--- config.mk ---
export PLATFORM = asap7
export DESIGN_NAME = load_store_unit
export DESIGN_NICKNAME = d
export VERILOG_FILES = /design/src/rtl/otter_lsu_pkg.sv /design/src/rtl/lsu_load_align.sv /design/src/rtl/load_store_unit.sv
export SDC_FILE = /design/constraint.sdc
export NUM_CORES = 1
export LEC_CHECK = 0
export ABC_AREA = 1
export BUFFER_PORTS_ARGS = -buffer_cell BUFx4_ASAP7_75t_R
export CAP_MARGIN = 20
export CORE_UTILIZATION = 55
export CORNER = WC
export DETAILED_ROUTE_END_ITERATION = 8
export PLACE_DENSITY = 0.8
export SLEW_MARGIN = 5
export SYNTH_ARGS = -nofsm -noshare
export SYNTH_HDL_FRONTEND = slang
export SYNTH_SLANG_ARGS = --single-unit
--- constraint.sdc ---
# times in ps, capacitances in fF
create_clock -name CLK -period 770 [get_ports CLK]
set_clock_uncertainty 5 [all_clocks]
set_input_delay 231 -clock CLK [delete_from_list [all_inputs] [get_ports CLK]]
set_output_delay 231 -clock CLK [all_outputs]
set_load 2 [all_outputs]
--- src/rtl/otter_lsu_pkg.sv ---
// Shared types and constants for the load/store unit: FSM states, access size codes,
// default IO window base and the misalignment rule.
package otter_lsu_pkg;

    typedef enum logic [2:0] {
        IDLE,
        ST,
        RD0,
        CAP0,
        RD1,
        CAP1,
        DONE
    } lsu_state_e;

    localparam logic [1:0] SIZE_BYTE    = 2'd0;
    localparam logic [1:0] SIZE_HALF    = 2'd1;
    localparam logic [1:0] SIZE_WORD    = 2'd2;
    localparam logic [1:0] SIZE_ILLEGAL = 2'd3;

    localparam logic [31:0] IO_BASE_DEFAULT = 32'h1100_0000;

    // An access is misaligned when its bytes spill past the end of the containing word.
    function automatic logic is_misaligned(input logic [1:0] offset, input logic [1:0] size);
        logic [3:0] span;
        span = {2'b00, offset} + (4'd1 << size);
        return span > 4'd4;
    endfunction

endpackage

--- src/rtl/lsu_load_align.sv ---
// Load data extraction: selects the addressed bytes out of a two-word window and
// sign- or zero-extends them to 32 bits.
module lsu_load_align
    import otter_lsu_pkg::*;
(
    input  logic [31:0] word0_i,
    input  logic [31:0] word1_i,
    input  logic [1:0]  offset_i,
    input  logic [1:0]  size_i,
    input  logic        unsigned_i,
    output logic [31:0] data_o
);

    logic [31:0] shifted;

    always_comb begin
        shifted = 32'({word1_i, word0_i} >> {offset_i, 3'b000});
        case (size_i)
            SIZE_BYTE: data_o = unsigned_i ? {24'h0, shifted[7:0]}
                                           : {{24{shifted[7]}}, shifted[7:0]};
            SIZE_HALF: data_o = unsigned_i ? {16'h0, shifted[15:0]}
                                           : {{16{shifted[15]}}, shifted[15:0]};
            default:   data_o = shifted;
        endcase
    end

endmodule

--- src/rtl/load_store_unit.sv ---
// Load/store unit for the memory data port: whole-word loads with local alignment,
// byte-split misaligned stores, and an aligned-word-only IO window.
module load_store_unit
    import otter_lsu_pkg::*;
#(
    parameter logic [31:0] IO_BASE = IO_BASE_DEFAULT
) (
    input  logic        CLK,
    input  logic        RST_N,
    input  logic        REQ_VALID,
    input  logic        REQ_WRITE,
    input  logic [31:0] REQ_ADDR,
    input  logic [31:0] REQ_WDATA,
    input  logic [1:0]  REQ_SIZE,
    input  logic        REQ_SIGN,
    output logic        BUSY,
    output logic        RSP_VALID,
    output logic [31:0] RSP_RDATA,
    output logic        RSP_ERR,
    output logic [31:0] MEM_ADDR2,
    output logic [31:0] MEM_DIN2,
    output logic        MEM_WRITE2,
    output logic        MEM_READ2,
    output logic [1:0]  MEM_SIZE,
    output logic        MEM_SIGN,
    input  logic [31:0] MEM_DOUT2
);

    lsu_state_e  state_q, state_d;
    logic [31:0] addr_q, addr_d;
    logic [31:0] wdata_q, wdata_d;
    logic [31:0] word0_q, word0_d;
    logic [1:0]  size_q, size_d;
    logic        sign_q, sign_d;
    logic [2:0]  cnt_q, cnt_d;

    logic        rsp_valid_q, rsp_valid_d;
    logic        rsp_err_q, rsp_err_d;
    logic [31:0] rsp_rdata_q, rsp_rdata_d;
    logic [31:0] mem_addr_q, mem_addr_d;
    logic [31:0] mem_din_q, mem_din_d;
    logic        mem_write_q, mem_write_d;
    logic        mem_read_q, mem_read_d;
    logic [1:0]  mem_size_q, mem_size_d;
    logic        mem_sign_q, mem_sign_d;

    logic        req_err;
    logic        req_mis;
    logic        mis_q;
    logic [2:0]  n_stores;
    logic [31:0] word_addr;
    logic [31:0] align_word0;
    logic [31:0] load_data;

    assign req_err = (REQ_SIZE == SIZE_ILLEGAL) ||
                     ((REQ_ADDR >= IO_BASE) &&
                      !((REQ_SIZE == SIZE_WORD) && (REQ_ADDR[1:0] == 2'b00)));
    assign req_mis = is_misaligned(REQ_ADDR[1:0], REQ_SIZE);
    assign mis_q   = is_misaligned(addr_q[1:0], size_q);

    assign n_stores  = !mis_q ? 3'd1 : ((size_q == SIZE_HALF) ? 3'd2 : 3'd4);
    assign word_addr = {addr_q[31:2], 2'b00};

    // An aligned load finishes in CAP0, before word0 has been registered.
    assign align_word0 = (state_q == CAP0) ? MEM_DOUT2 : word0_q;

    lsu_load_align u_align (
        .word0_i    (align_word0),
        .word1_i    (MEM_DOUT2),
        .offset_i   (addr_q[1:0]),
        .size_i     (size_q),
        .unsigned_i (sign_q),
        .data_o     (load_data)
    );

    always_ff @(posedge CLK) begin
        if (!RST_N) begin
            state_q     <= IDLE;
            addr_q      <= '0;
            wdata_q     <= '0;
            word0_q     <= '0;
            size_q      <= '0;
            sign_q      <= 1'b0;
            cnt_q       <= '0;
            rsp_valid_q <= 1'b0;
            rsp_err_q   <= 1'b0;
            rsp_rdata_q <= '0;
            mem_addr_q  <= '0;
            mem_din_q   <= '0;
            mem_write_q <= 1'b0;
            mem_read_q  <= 1'b0;
            mem_size_q  <= '0;
            mem_sign_q  <= 1'b0;
        end else begin
            state_q     <= state_d;
            addr_q      <= addr_d;
            wdata_q     <= wdata_d;
            word0_q     <= word0_d;
            size_q      <= size_d;
            sign_q      <= sign_d;
            cnt_q       <= cnt_d;
            rsp_valid_q <= rsp_valid_d;
            rsp_err_q   <= rsp_err_d;
            rsp_rdata_q <= rsp_rdata_d;
            mem_addr_q  <= mem_addr_d;
            mem_din_q   <= mem_din_d;
            mem_write_q <= mem_write_d;
            mem_read_q  <= mem_read_d;
            mem_size_q  <= mem_size_d;
            mem_sign_q  <= mem_sign_d;
        end
    end

    always_comb begin
        state_d = state_q;
        addr_d  = addr_q;
        wdata_d = wdata_q;
        word0_d = word0_q;
        size_d  = size_q;
        sign_d  = sign_q;
        cnt_d   = cnt_q;
        unique case (state_q)
            IDLE: begin
                if (REQ_VALID) begin
                    addr_d  = REQ_ADDR;
                    wdata_d = REQ_WDATA;
                    size_d  = REQ_SIZE;
                    sign_d  = REQ_SIGN;
                    cnt_d   = 3'd1;
                    if (req_err) begin
                        state_d = DONE;
                    end else if (REQ_WRITE) begin
                        state_d = ST;
                    end else begin
                        state_d = RD0;
                    end
                end
            end
            // cnt_q counts byte/word stores already issued.
            ST: begin
                if (cnt_q == n_stores) begin
                    state_d = IDLE;
                end else begin
                    cnt_d = cnt_q + 3'd1;
                end
            end
            RD0:  state_d = CAP0;
            CAP0: begin
                word0_d = MEM_DOUT2;
                state_d = mis_q ? RD1 : DONE;
            end
            RD1:  state_d = CAP1;
            CAP1: state_d = DONE;
            DONE: state_d = IDLE;
            default: state_d = IDLE;
        endcase
    end

    // Computes the next value of every registered output from the transition being taken.
    always_comb begin
        rsp_valid_d = 1'b0;
        rsp_err_d   = 1'b0;
        rsp_rdata_d = rsp_rdata_q;
        mem_addr_d  = mem_addr_q;
        mem_din_d   = mem_din_q;
        mem_write_d = 1'b0;
        mem_read_d  = 1'b0;
        mem_size_d  = mem_size_q;
        mem_sign_d  = mem_sign_q;
        unique case (state_q)
            IDLE: begin
                if (REQ_VALID) begin
                    if (req_err) begin
                        rsp_valid_d = 1'b1;
                        rsp_err_d   = 1'b1;
                        rsp_rdata_d = '0;
                    end else if (REQ_WRITE) begin
                        mem_write_d = 1'b1;
                        mem_addr_d  = REQ_ADDR;
                        if (req_mis) begin
                            mem_size_d = SIZE_BYTE;
                            mem_din_d  = {24'h0, REQ_WDATA[7:0]};
                        end else begin
                            mem_size_d  = REQ_SIZE;
                            mem_din_d   = REQ_WDATA;
                            rsp_valid_d = 1'b1;
                        end
                    end else begin
                        mem_read_d = 1'b1;
                        mem_addr_d = {REQ_ADDR[31:2], 2'b00};
                        mem_size_d = SIZE_WORD;
                        mem_sign_d = 1'b0;
                    end
                end
            end
            ST: begin
                if (cnt_q != n_stores) begin
                    mem_write_d = 1'b1;
                    mem_addr_d  = addr_q + 32'(cnt_q);
                    mem_size_d  = SIZE_BYTE;
                    mem_din_d   = {24'h0, wdata_q[{cnt_q[1:0], 3'b000} +: 8]};
                    rsp_valid_d = ((cnt_q + 3'd1) == n_stores);
                end
            end
            CAP0: begin
                if (mis_q) begin
                    mem_read_d = 1'b1;
                    mem_addr_d = word_addr + 32'd4;
                    mem_size_d = SIZE_WORD;
                    mem_sign_d = 1'b0;
                end else begin
                    rsp_valid_d = 1'b1;
                    rsp_rdata_d = load_data;
                end
            end
            CAP1: begin
                rsp_valid_d = 1'b1;
                rsp_rdata_d = load_data;
            end
            default: ;
        endcase
    end

    assign BUSY       = (state_q != IDLE);
    assign RSP_VALID  = rsp_valid_q;
    assign RSP_ERR    = rsp_err_q;
    assign RSP_RDATA  = rsp_rdata_q;
    assign MEM_ADDR2  = mem_addr_q;
    assign MEM_DIN2   = mem_din_q;
    assign MEM_WRITE2 = mem_write_q;
    assign MEM_READ2  = mem_read_q;
    assign MEM_SIZE   = mem_size_q;
    assign MEM_SIGN   = mem_sign_q;

endmodule

==> results by group, run 1 <==
Outcome
  – Outcome: finished clean

Floorplan
  – Die area: 452 um2
  – CORE AREA: 369 um2
  – Initial cell density of the core: 55.3%
  – Die X: 21.3 um
  – Die height: 21.3 um
  – Cell Rows: 71
  – Ports: 207

Setup path
  – Worst EP required: 534 ps
  – Worst Path Arrival: 496 ps
  – Worst Path Max Fanout: 8
  – R2R Path Start: state_q[1]$_SDFFE_PN0P_
  – Launching element type of the critical path: flip-flop
  – CP endpoint kind: primary output
  – Worst setup path start: state_q[1]$_SDFFE_PN0P_
  – R2R setup slack: 129 ps
  – Worst setup endpoint: BUSY
  – Critical R2R Capture: MEM_DIN2[8]$_SDFFE_PN0P_
  – Number of cells on the worst reg-to-reg path: 9
  – CP Class: reg -> out

Synthesis
  – Leading cell type by number of instances after synthesis: NAND2x1
  – Cell area after synthesis: 204 um2
  – Complex-gate fraction of the synthesized area: 31.8%
  – Post-Syn Nets: 1862
  – Post-synth top flop: DFFHQNx1
  – Largest family of logic cells by synthesized area: compound AO/OA/AOI/OAI gates
  – Xor-xnor portion of the synthesized cell area: 1.74%
  – Register area share after synthesis: 29.6%
  – Number of synthesized register bits: 207
  – Adder-cell share of the synthesized area: 0.164%
  – Top cells by area, synth: DFFHQNx1 (30%), NAND2x1 (11%), AOI21x1 (11%), OAI21x1 (9.7%), NOR2x1 (8.5%)
  – Post-synth top area share: 29.6%
  – Cell accounting for the most synthesized area: DFFHQNx1
  – Synth cell types: 36
  – Synth cell count leaders: NAND2x1 (257), DFFHQNx1 (207), NOR2x1 (199)
  – Syn avg cell area: 0.116 um2
  – YS warnings: 1
  – Cell count after synthesis: 1758
  – Async SR Flop Fraction: 0%
  – Simple-gate area share of the yosys netlist: 26.4%

CTS
  – CTS Hold Bufs: 0
  – Reg clk slew, reported paths: 24 ps
  – PostCTS Resize Cnt: 0
  – CTS Buf Count: 28
  – Worst-Skew Late Latency: 150 ps
  – CTS tree: built
  – Deepest clock path buffer count: 3
  – Setup Fix Bufs, Post-CTS: 0
  – Clock sinks: 207
  – Clk root buf: BUFx4
  – H-tree Lvls: 1

Timing
  – Final worst-path cycle share: 95.1%
  – Rel. slew slack: 21.5%
  – Setup TNS Final: 0 ps
  – Final setup violation count: 0
  – Endpoints failing hold: 0
  – RSZ-0062 raised after global routing: no
  – Pins Over Slew Limit: 0
  – Tightest Pin Transition: 251 ps
  – Max Freq: 1370 MHz
  – Post-layout minimum cycle time: 732 ps

Finish
  – Ant diodes: 0
  – Area Growth Syn to Fin: 10.8%
  – Share of cells above drive strength 1: 26.2%
  – Layout Nets: 1961

Detailed routing
  – Antenna-violating nets left: 0
  – M3 routed WL: 2.15 mm
  – M4 Wirelength: 558 um
  – Overall routed net length: 4.61 mm
  – M2 wire length: 1.72 mm
  – Number of DRC markers after the initial detailed-route iteration: 235
  – WL/cell: 2.29 um
  – Via count: 15100
  – Drt pass-1 iters: 4
  – Via density: 7.50
  – DRC violations left: 0

Global route
  – Vias in the first global route: 13800
  – Pin count of the biggest net entering global routing: 72
  – Gr ovfl total: 0
  – Total track usage: 12.1%
  – Global-route wire length before repair: 7.19 mm

Pwr
  – VDD IR max: 0.00244 V
  – Power after layout: 1.31 mW
  – Leakage power: 2920 nW
  – Pwr/cell area: 5820 nW/um2

Placed design
  – HPWL after DPL: 3.43 mm
  – Count of input and output buffers: 205
  – Routability Congestion: 0.599

Flow run
  – Max_cap viols: 0

Hold path
  – Worst min path class: reg -> reg
per-stage QoR:
step / setup slack (ps) / area [um2] / hold slack, ps / cells / utilization [%]
CTS: 36.9 / 226 / 73.7 / 2016 / 61.3
finish: 37.6 / 226 / 74.0 / 2016 / 61.3
floorplan: 120 / 204 / 69.1 / 1758 / -
detailed placement: 69.6 / 219 / 73.4 / 1969 / 59.5
global route: 16.3 / 226 / 76.3 / 2016 / 61.3
global placement: 78.5 / 219 / 72.5 / 1969 / 59.5
logic make-up after synthesis:
group | after synthesis
other | 1
AOI/OAI and AO/OA | 587
DFF | 207
xor gates and xnor gates | 22
buffers and inverters | 344
and+or+nand+nor | 595
adders and majority gates | 2
cell usage in the layout (no fill, tap or decap), drive strengths merged:
master,n
OR5,1
OAI21,169
INV,179
XOR2,17
AO22,3
XNOR2,5
AO32,5
AOI21,186
OR2,5
FA,1
OR3,3
MAJ,1
OA21,57
NOR2,200
NAND3,13
AND4,2
AND3,40
NOR3,6
TIELO,1
AOI22,12
NAND2,261
BUF,281
AO21,113
AO31,1
DFFHQN,207
OR4,1
OA211,41
AND2,63
how the worst min path moves through the flow:
stage	start	slack [ps]	end	cells after the start
floorplan	wdata_q[31]$_SDFFE_PN0P_	69	wdata_q[31]$_SDFFE_PN0P_	1
global placement	wdata_q[31]$_SDFFE_PN0P_	73	wdata_q[31]$_SDFFE_PN0P_	1
detailed placement	wdata_q[31]$_SDFFE_PN0P_	73	wdata_q[31]$_SDFFE_PN0P_	1
CTS	wdata_q[31]$_SDFFE_PN0P_	74	wdata_q[31]$_SDFFE_PN0P_	1
global route	wdata_q[31]$_SDFFE_PN0P_	76	wdata_q[31]$_SDFFE_PN0P_	1
finish	wdata_q[31]$_SDFFE_PN0P_	74	wdata_q[31]$_SDFFE_PN0P_	1
report_power, final:
group	switching [mW]	internal (mW)	total, mW
sequential	0.0541	0.370	0.425
clock	0.0933	0.124	0.218
combinational	0.401	0.269	0.672
total	0.548	0.763	1.31
final cells by class:
class,instances,area [um2]
tie cells,1,0.0437
inverters,175,7.89
flip-flops and latches,207,60.4
fillers,1973,143
multi-input cells,1206,123
clock buffers,43,6.44
clock inverters,4,0.335
well taps,142,4.14
repair buffers,238,24.0
state kept, by name, indices dropped and copies added, names as in the netlist:
| name | flops |
|---|---|
| cnt_q | 3 |
| sign_q | 1 |
| MEM_WRITE2 | 1 |
| RSP_ERR | 1 |
| word0_q | 32 |
| wdata_q | 32 |
| MEM_DIN2 | 32 |
| state_q | 3 |
| RSP_VALID | 1 |
| MEM_ADDR2 | 32 |
| RSP_RDATA | 32 |
| addr_q | 32 |
| size_q | 2 |
| MEM_SIZE | 2 |
| MEM_READ2 | 1 |
worst max-delay path, stage by stage, from the launching register on:
cell      delay (ps)
DFFHQNx1         132
NAND2x1           68
NOR2x2            49
INVx1             44
BUFx4             54
layer usage:
layer | vias up | global-route usage, %
M1 | 5864 | -
M3 | 980 | 23.7
M6 | 0 | 0
M4 | 167 | 3.64
M7 | - | 0
M2 | 8108 | 28.8
M5 | 4 | 2.87
Note: power is estimated with default switching activity, not from simulation.
==> run 2, diff against run 1 <==
Settings changed: CORE_UTILIZATION 55 to 40, PLACE_DENSITY 0.8 to 0.62.
==> results by group, run 2 (synthesis results as in run 1) <==
Detailed routing
  – Drt pass-1 iters: 4 (unchanged)
  – Antenna-violating nets left: 0 (unchanged)
  – Top layer reached by signal wires: M5
  – Via density: 7.41 (-1.2%)
  – Via count: 15000 (-0.97%)
  – M2 wire length: 2.14 mm (+24%)
  – M3 routed WL: 2.26 mm (+5.0%)
  – Overall routed net length: 5.01 mm (+8.7%)
  – M4 Wirelength: 462 um (-17%)
  – DRC violations left: 0 (unchanged)
  – Number of DRC markers after the initial detailed-route iteration: 240 (+2.1%)
  – WL/cell: 2.48 um (+8.4%)

Timing
  – RSZ-0062 raised after global routing: no
  – Pins Over Slew Limit: 0 (unchanged)
  – Setup TNS Final: 0 ps (unchanged)
  – Post-layout minimum cycle time: 700 ps (-32.2 ps)
  – Tightest Pin Transition: 246 ps (-4.86 ps)
  – Max Freq: 1430 MHz (+4.6%)
  – Final worst-path cycle share: 90.9% (-4.2 points)
  – Final setup violation count: 0 (unchanged)
  – Rel. slew slack: 23.1% (+1.5 points)
  – Endpoints failing hold: 0 (unchanged)

Floorplan
  – Ports: 207 (unchanged)
  – Cell Rows: 83 (+17%)
  – Die height: 24.6 um (+16%)
  – CORE AREA: 505 um2 (+37%)
  – Die X: 24.6 um (+16%)
  – Initial cell density of the core: 40.4% (-15 points)
  – Die area: 604 um2 (+34%)

CTS
  – Reg clk slew, reported paths: 22 ps (about the same)
  – CTS Buf Count: 15 (-46%)
  – Deepest clock path buffer count: 3 (unchanged)
  – H-tree Lvls: 1 (unchanged)
  – Clock sinks: 207 (unchanged)
  – Worst-Skew Late Latency: 120 ps (-30 ps)
  – Clk root buf: BUFx8
  – CTS Hold Bufs: 0 (unchanged)
  – PostCTS Resize Cnt: 0 (unchanged)
  – CTS tree: built
  – Setup Fix Bufs, Post-CTS: 0 (unchanged)

Pwr
  – VDD IR max: 0.00207 V (-15%)
  – Leakage power: 2940 nW (+0.84%)
  – Power after layout: 1.34 mW (+1.7%)
  – Pwr/cell area: 5890 nW/um2 (+1.2%)

Setup path
  – Worst Path Arrival: 464 ps (-32 ps)
  – Worst Path Max Fanout: 8 (unchanged)
  – Worst EP required: 534 ps (about the same)
  – Launching element type of the critical path: flip-flop
  – CP Class: reg -> out
  – CP endpoint kind: primary output

Finish
  – Ant diodes: 0 (unchanged)
  – Multi-input logic area: 123 um2 (unchanged)
  – Share of cells above drive strength 1: 25.4% (-0.76 points)
  – Layout Nets: 1951 (-0.51%)
  – Final Core Density: 45.0% (-16 points)
  – Fillers: 2619 (+33%)
  – Register area: 60.4 um2 (unchanged)
  – Highest-count cells in the layout ignoring fill and taps: NAND2x1 (257), DFFHQNx1 (205), BUFx4 (205), NOR2x1 (199), AOI21x1 (186)
  – Area Growth Syn to Fin: 11.4%
  – Commonest non-fill, non-tap cell in the layout: NAND2x1

Placed design
  – HPWL after DPL: 3.71 mm (+8.3%)
  – Routability Congestion: 0.585 (-2.3%)
  – Count of input and output buffers: 205 (unchanged)

Global route
  – Pin count of the biggest net entering global routing: 71 (-1.4%)
  – Gr ovfl total: 0 (unchanged)
  – Global-route wire length before repair: 7.67 mm (+6.7%)
  – Vias in the first global route: 13700 (-0.62%)
  – Total track usage: 9.83% (-2.3 points)

Flow run
  – Max_cap viols: 0 (unchanged)

Hold path
  – Worst min path class: reg -> reg

Outcome
  – Outcome: finished clean
run 2: worst paths after layout:
kind | start | end | slack, ps | cells past startpoint
worst min register to register | wdata_q[31]$_SDFFE_PN0P_ | wdata_q[31]$_SDFFE_PN0P_ | 76 | 1
worst max register to register | state_q[1]$_SDFFE_PN0P_ | MEM_DIN2[10]$_SDFFE_PN0P_ | 131 | 9
worst max-delay path | state_q[1]$_SDFFE_PN0P_ | BUSY | 70 | 4
worst min-delay path | wdata_q[31]$_SDFFE_PN0P_ | wdata_q[31]$_SDFFE_PN0P_ | 76 | 1
run 2: critical path: stages (launching register included):
cell,delay [ps]
DFFHQNx1,134
NAND2x1,69
NOR2x2,47
INVx1,40
BUFx4,52
run 2: final cells by class:
| type | instances | share of cell area [%] |
|---|---|---|
| tie | 1 | 0.0193 |
| clock inverter | 2 | 0.173 |
| clock buffer | 23 | 2.86 |
| multi-input combinational | 1206 | 54.0 |
| sequential | 207 | 26.6 |
| timing repair buffer | 241 | 10.7 |
| tap | 166 | 2.13 |
| inverter | 175 | 3.47 |
run 2: through the flow:
step | worst slack (ps) | instance area, um2 | hold WS, ps | std cells
after floorplan | 120 | 204 | 69.1 | 1758
after global placement | 79.5 | 220 | 74.1 | 1996
after detailed placement | 71.4 | 220 | 77.0 | 1996
after CTS | 67.5 | 227 | 77.1 | 2021
after global routing | 50.4 | 227 | 80.9 | 2021
final | 69.8 | 227 | 76.4 | 2021
run 2: metal layers:
| metal | up-vias | GRT usage [%] |
|---|---|---|
| M7 | - | 0 |
| M6 | 0 | 0 |
| M5 | 0 | 2.16 |
| M4 | 125 | 2.70 |
| M3 | 755 | 18.2 |
| M2 | 8261 | 25.0 |
| M1 | 5835 | - |
run 2: where the power goes:
part / leakage, nW / switching (mW) / internal, mW
logic: 2250 / 0.404 / 0.270
registers: 549 / 0.0538 / 0.370
clock network: 143 / 0.0952 / 0.141
total: 2940 / 0.553 / 0.781
==> run 3, diff against run 2 <==
Settings changed: PLACE_DENSITY 0.62 to not set, PLACE_DENSITY_LB_ADDON set to 0.08.
==> results by group, run 3 (synthesis results as in run 1) <==
Outcome
  – Outcome: finished clean

Finish
  – Cell Count, Final, Fillers Out: 2020 (-0.049%)
  – Fillers: 2774 (+5.9%)
  – Share of cells above drive strength 1: 25.4% (-0.040 points)
  – Layout Nets: 1949 (-0.10%)
  – Ant diodes: 0 (unchanged)
  – Post-layout instance area: 226 um2 (-0.46%)
  – Commonest non-fill, non-tap cell in the layout: NAND2x1
  – Highest-count cells in the layout ignoring fill and taps: NAND2x1 (257), DFFHQNx1 (205), BUFx4 (205), NOR2x1 (199), AOI21x1 (186)
  – Area Growth Syn to Fin: 10.8%

Flow run
  – Max_cap viols: 0 (unchanged)

Global route
  – GRT M2 Usage: 25.7% (+0.75 points)
  – Global-route wire length before repair: 7.74 mm (+0.99%)
  – M3 Usage GRT: 19.1% (+0.85 points)
  – Busiest grt layer: M2
  – Total track usage: 10.1% (+0.26 points)
  – M4 GRT Util: 2.39% (-0.31 points)
  – Vias in the first global route: 13400 (-2.1%)
  – Pin count of the biggest net entering global routing: 89 (+25%)
  – Gr ovfl total: 0 (unchanged)

Setup path
  – Worst Path Arrival: 460 ps (-4 ps)
  – Worst EP required: 534 ps (about the same)
  – CP Class: reg -> out
  – Launching element type of the critical path: flip-flop
  – CP endpoint kind: primary output
  – R2R setup slack: 125 ps (-6 ps)
  – Worst Path Max Fanout: 8 (unchanged)

Detailed routing
  – Antenna-violating nets left: 0 (unchanged)
  – Via count: 14800 (-1.1%)
  – Via density: 7.33 (-1.0%)
  – DRC violations left: 0 (unchanged)
  – Overall routed net length: 5.15 mm (+2.7%)
  – WL/cell: 2.55 um (+2.8%)
  – Drt pass-1 iters: 4 (unchanged)
  – Number of DRC markers after the initial detailed-route iteration: 165 (-31%)

Floorplan
  – Initial cell density of the core: 40.4% (unchanged)
  – Die height: 24.6 um (unchanged)
  – Cell Rows: 83 (unchanged)
  – Die X: 24.6 um (unchanged)
  – Die area: 604 um2 (unchanged)
  – CORE AREA: 505 um2 (unchanged)
  – Ports: 207 (unchanged)

CTS
  – Reg clk slew, reported paths: 22 ps (about the same)
  – Setup Fix Bufs, Post-CTS: 0 (unchanged)
  – CTS Buf Count: 15 (unchanged)
  – H-tree Lvls: 1 (unchanged)
  – Clock sinks: 207 (unchanged)
  – Worst-Skew Late Latency: 122 ps (+2 ps)
  – CTS Hold Bufs: 0 (unchanged)
  – CTS tree: built
  – Clk root buf: BUFx8
  – PostCTS Resize Cnt: 0 (unchanged)
  – Deepest clock path buffer count: 3 (unchanged)

Timing
  – RSZ-0062 raised after global routing: no
  – Final worst-path cycle share: 90.4% (-0.49 points)
  – Pins Over Slew Limit: 0 (unchanged)
  – Endpoints failing hold: 0 (unchanged)
  – Post-layout minimum cycle time: 696 ps (-3.77 ps)
  – Max Freq: 1440 MHz (+0.54%)
  – Setup TNS Final: 0 ps (unchanged)
  – Final setup violation count: 0 (unchanged)
  – Rel. slew slack: 14.5% (-8.6 points)
  – Tightest Pin Transition: 274 ps (+27.5 ps)

Pwr
  – Leakage power: 2930 nW (-0.56%)
  – Part of the power in registers: 32.1% (+0.3 points)
  – Net Switching: 0.555 mW (+0.34%)
  – VDD IR max: 0.00227 V (+9.9%)
  – Sw Share: 42.1% (+0.71 points)
  – Power after layout: 1.32 mW (-1.4%)
  – Pwr/cell area: 5840 nW/um2 (-0.91%)
  – Combinational Power Share: 51.7% (+1.1 points)
  – Int Power: 0.761 mW (-2.6%)
  – Clk pwr share: 16.2% (-1.5 points)

Placed design
  – Count of input and output buffers: 205 (unchanged)
  – HPWL after DPL: 3.76 mm (+1.3%)
  – Cell area after placement: 220 um2 (about the same)
  – Routability Congestion: 0.579 (-1.1%)
  – Placed instance count: 1994 (-0.10%)

Hold path
  – Worst min path class: reg -> reg
run 3: cell types whose count changed in the layout (fill, tap and decap cells not counted), sizes merged:
cell / previous run / this run
INV: 176 / 178
CKINVDC: 1 / 0
BUF: 264 / 262
run 3: worst max-delay path: stages, from the launching register on:
cell and delay, ps:
DFFHQNx1 130, NAND2x1 67, NOR2x2 48, INVx1 41
BUFx4 52
run 3: stage by stage:
| step | hold slack (ps) | worst slack (ps) | util, % |
|---|---|---|---|
| 2_1_floorplan | 69.1 | 120 | - |
| 3_3_place_gp | 72.6 | 61.6 | 43.6 |
| 3_5_place_dp | 73.0 | 56.4 | 43.6 |
| 4_1_cts | 73.1 | 69.8 | 44.8 |
| 5_1_grt | 76.9 | 49.9 | 44.8 |
| 6_report | 74.0 | 73.6 | 44.8 |
run 3: worst paths after layout:
| kind | from | endpoint | cells past startpoint |
|---|---|---|---|
| setup / recovery | state_q[1]$_SDFFE_PN0P_ | BUSY | 4 |
| hold / removal | wdata_q[31]$_SDFFE_PN0P_ | wdata_q[31]$_SDFFE_PN0P_ | 1 |
| setup reg to reg | addr_q[0]$_SDFFE_PN0P_ | MEM_DIN2[19]$_SDFFE_PN0P_ | 10 |
| hold reg to reg | wdata_q[31]$_SDFFE_PN0P_ | wdata_q[31]$_SDFFE_PN0P_ | 1 |
run 3: cell type report:
type / instances / area [um2] / share of cell area [%]
multi-input cells: 1206 / 123 / 54.3
clock inverters: 3 / 0.321 / 0.142
inverters: 175 / 7.89 / 3.49
repair buffers: 239 / 24.3 / 10.8
well taps: 166 / 4.84 / 2.14
flip-flops and latches: 207 / 60.4 / 26.7
clock buffers: 23 / 5.53 / 2.45
tie cells: 1 / 0.0437 / 0.0194
run 3: routing by layer:
layer | routed length, um | part of all wire (%)
M7 | 0 | 0
M3 | 2320 | 45
M6 | 0 | 0
M4 | 381 | 7.4
M5 | 145 | 2.8
M2 | 2300 | 45
run 3: power groups by stage:
stage               combinational [mW]  clock [mW]  sequential, mW
global route                     0.721       0.224           0.428
global placement                 0.685           0           0.433
detailed placement               0.686           0           0.433
finish                           0.682       0.214           0.424
floorplan                        0.599           0           0.411
CTS                              0.688       0.217           0.424
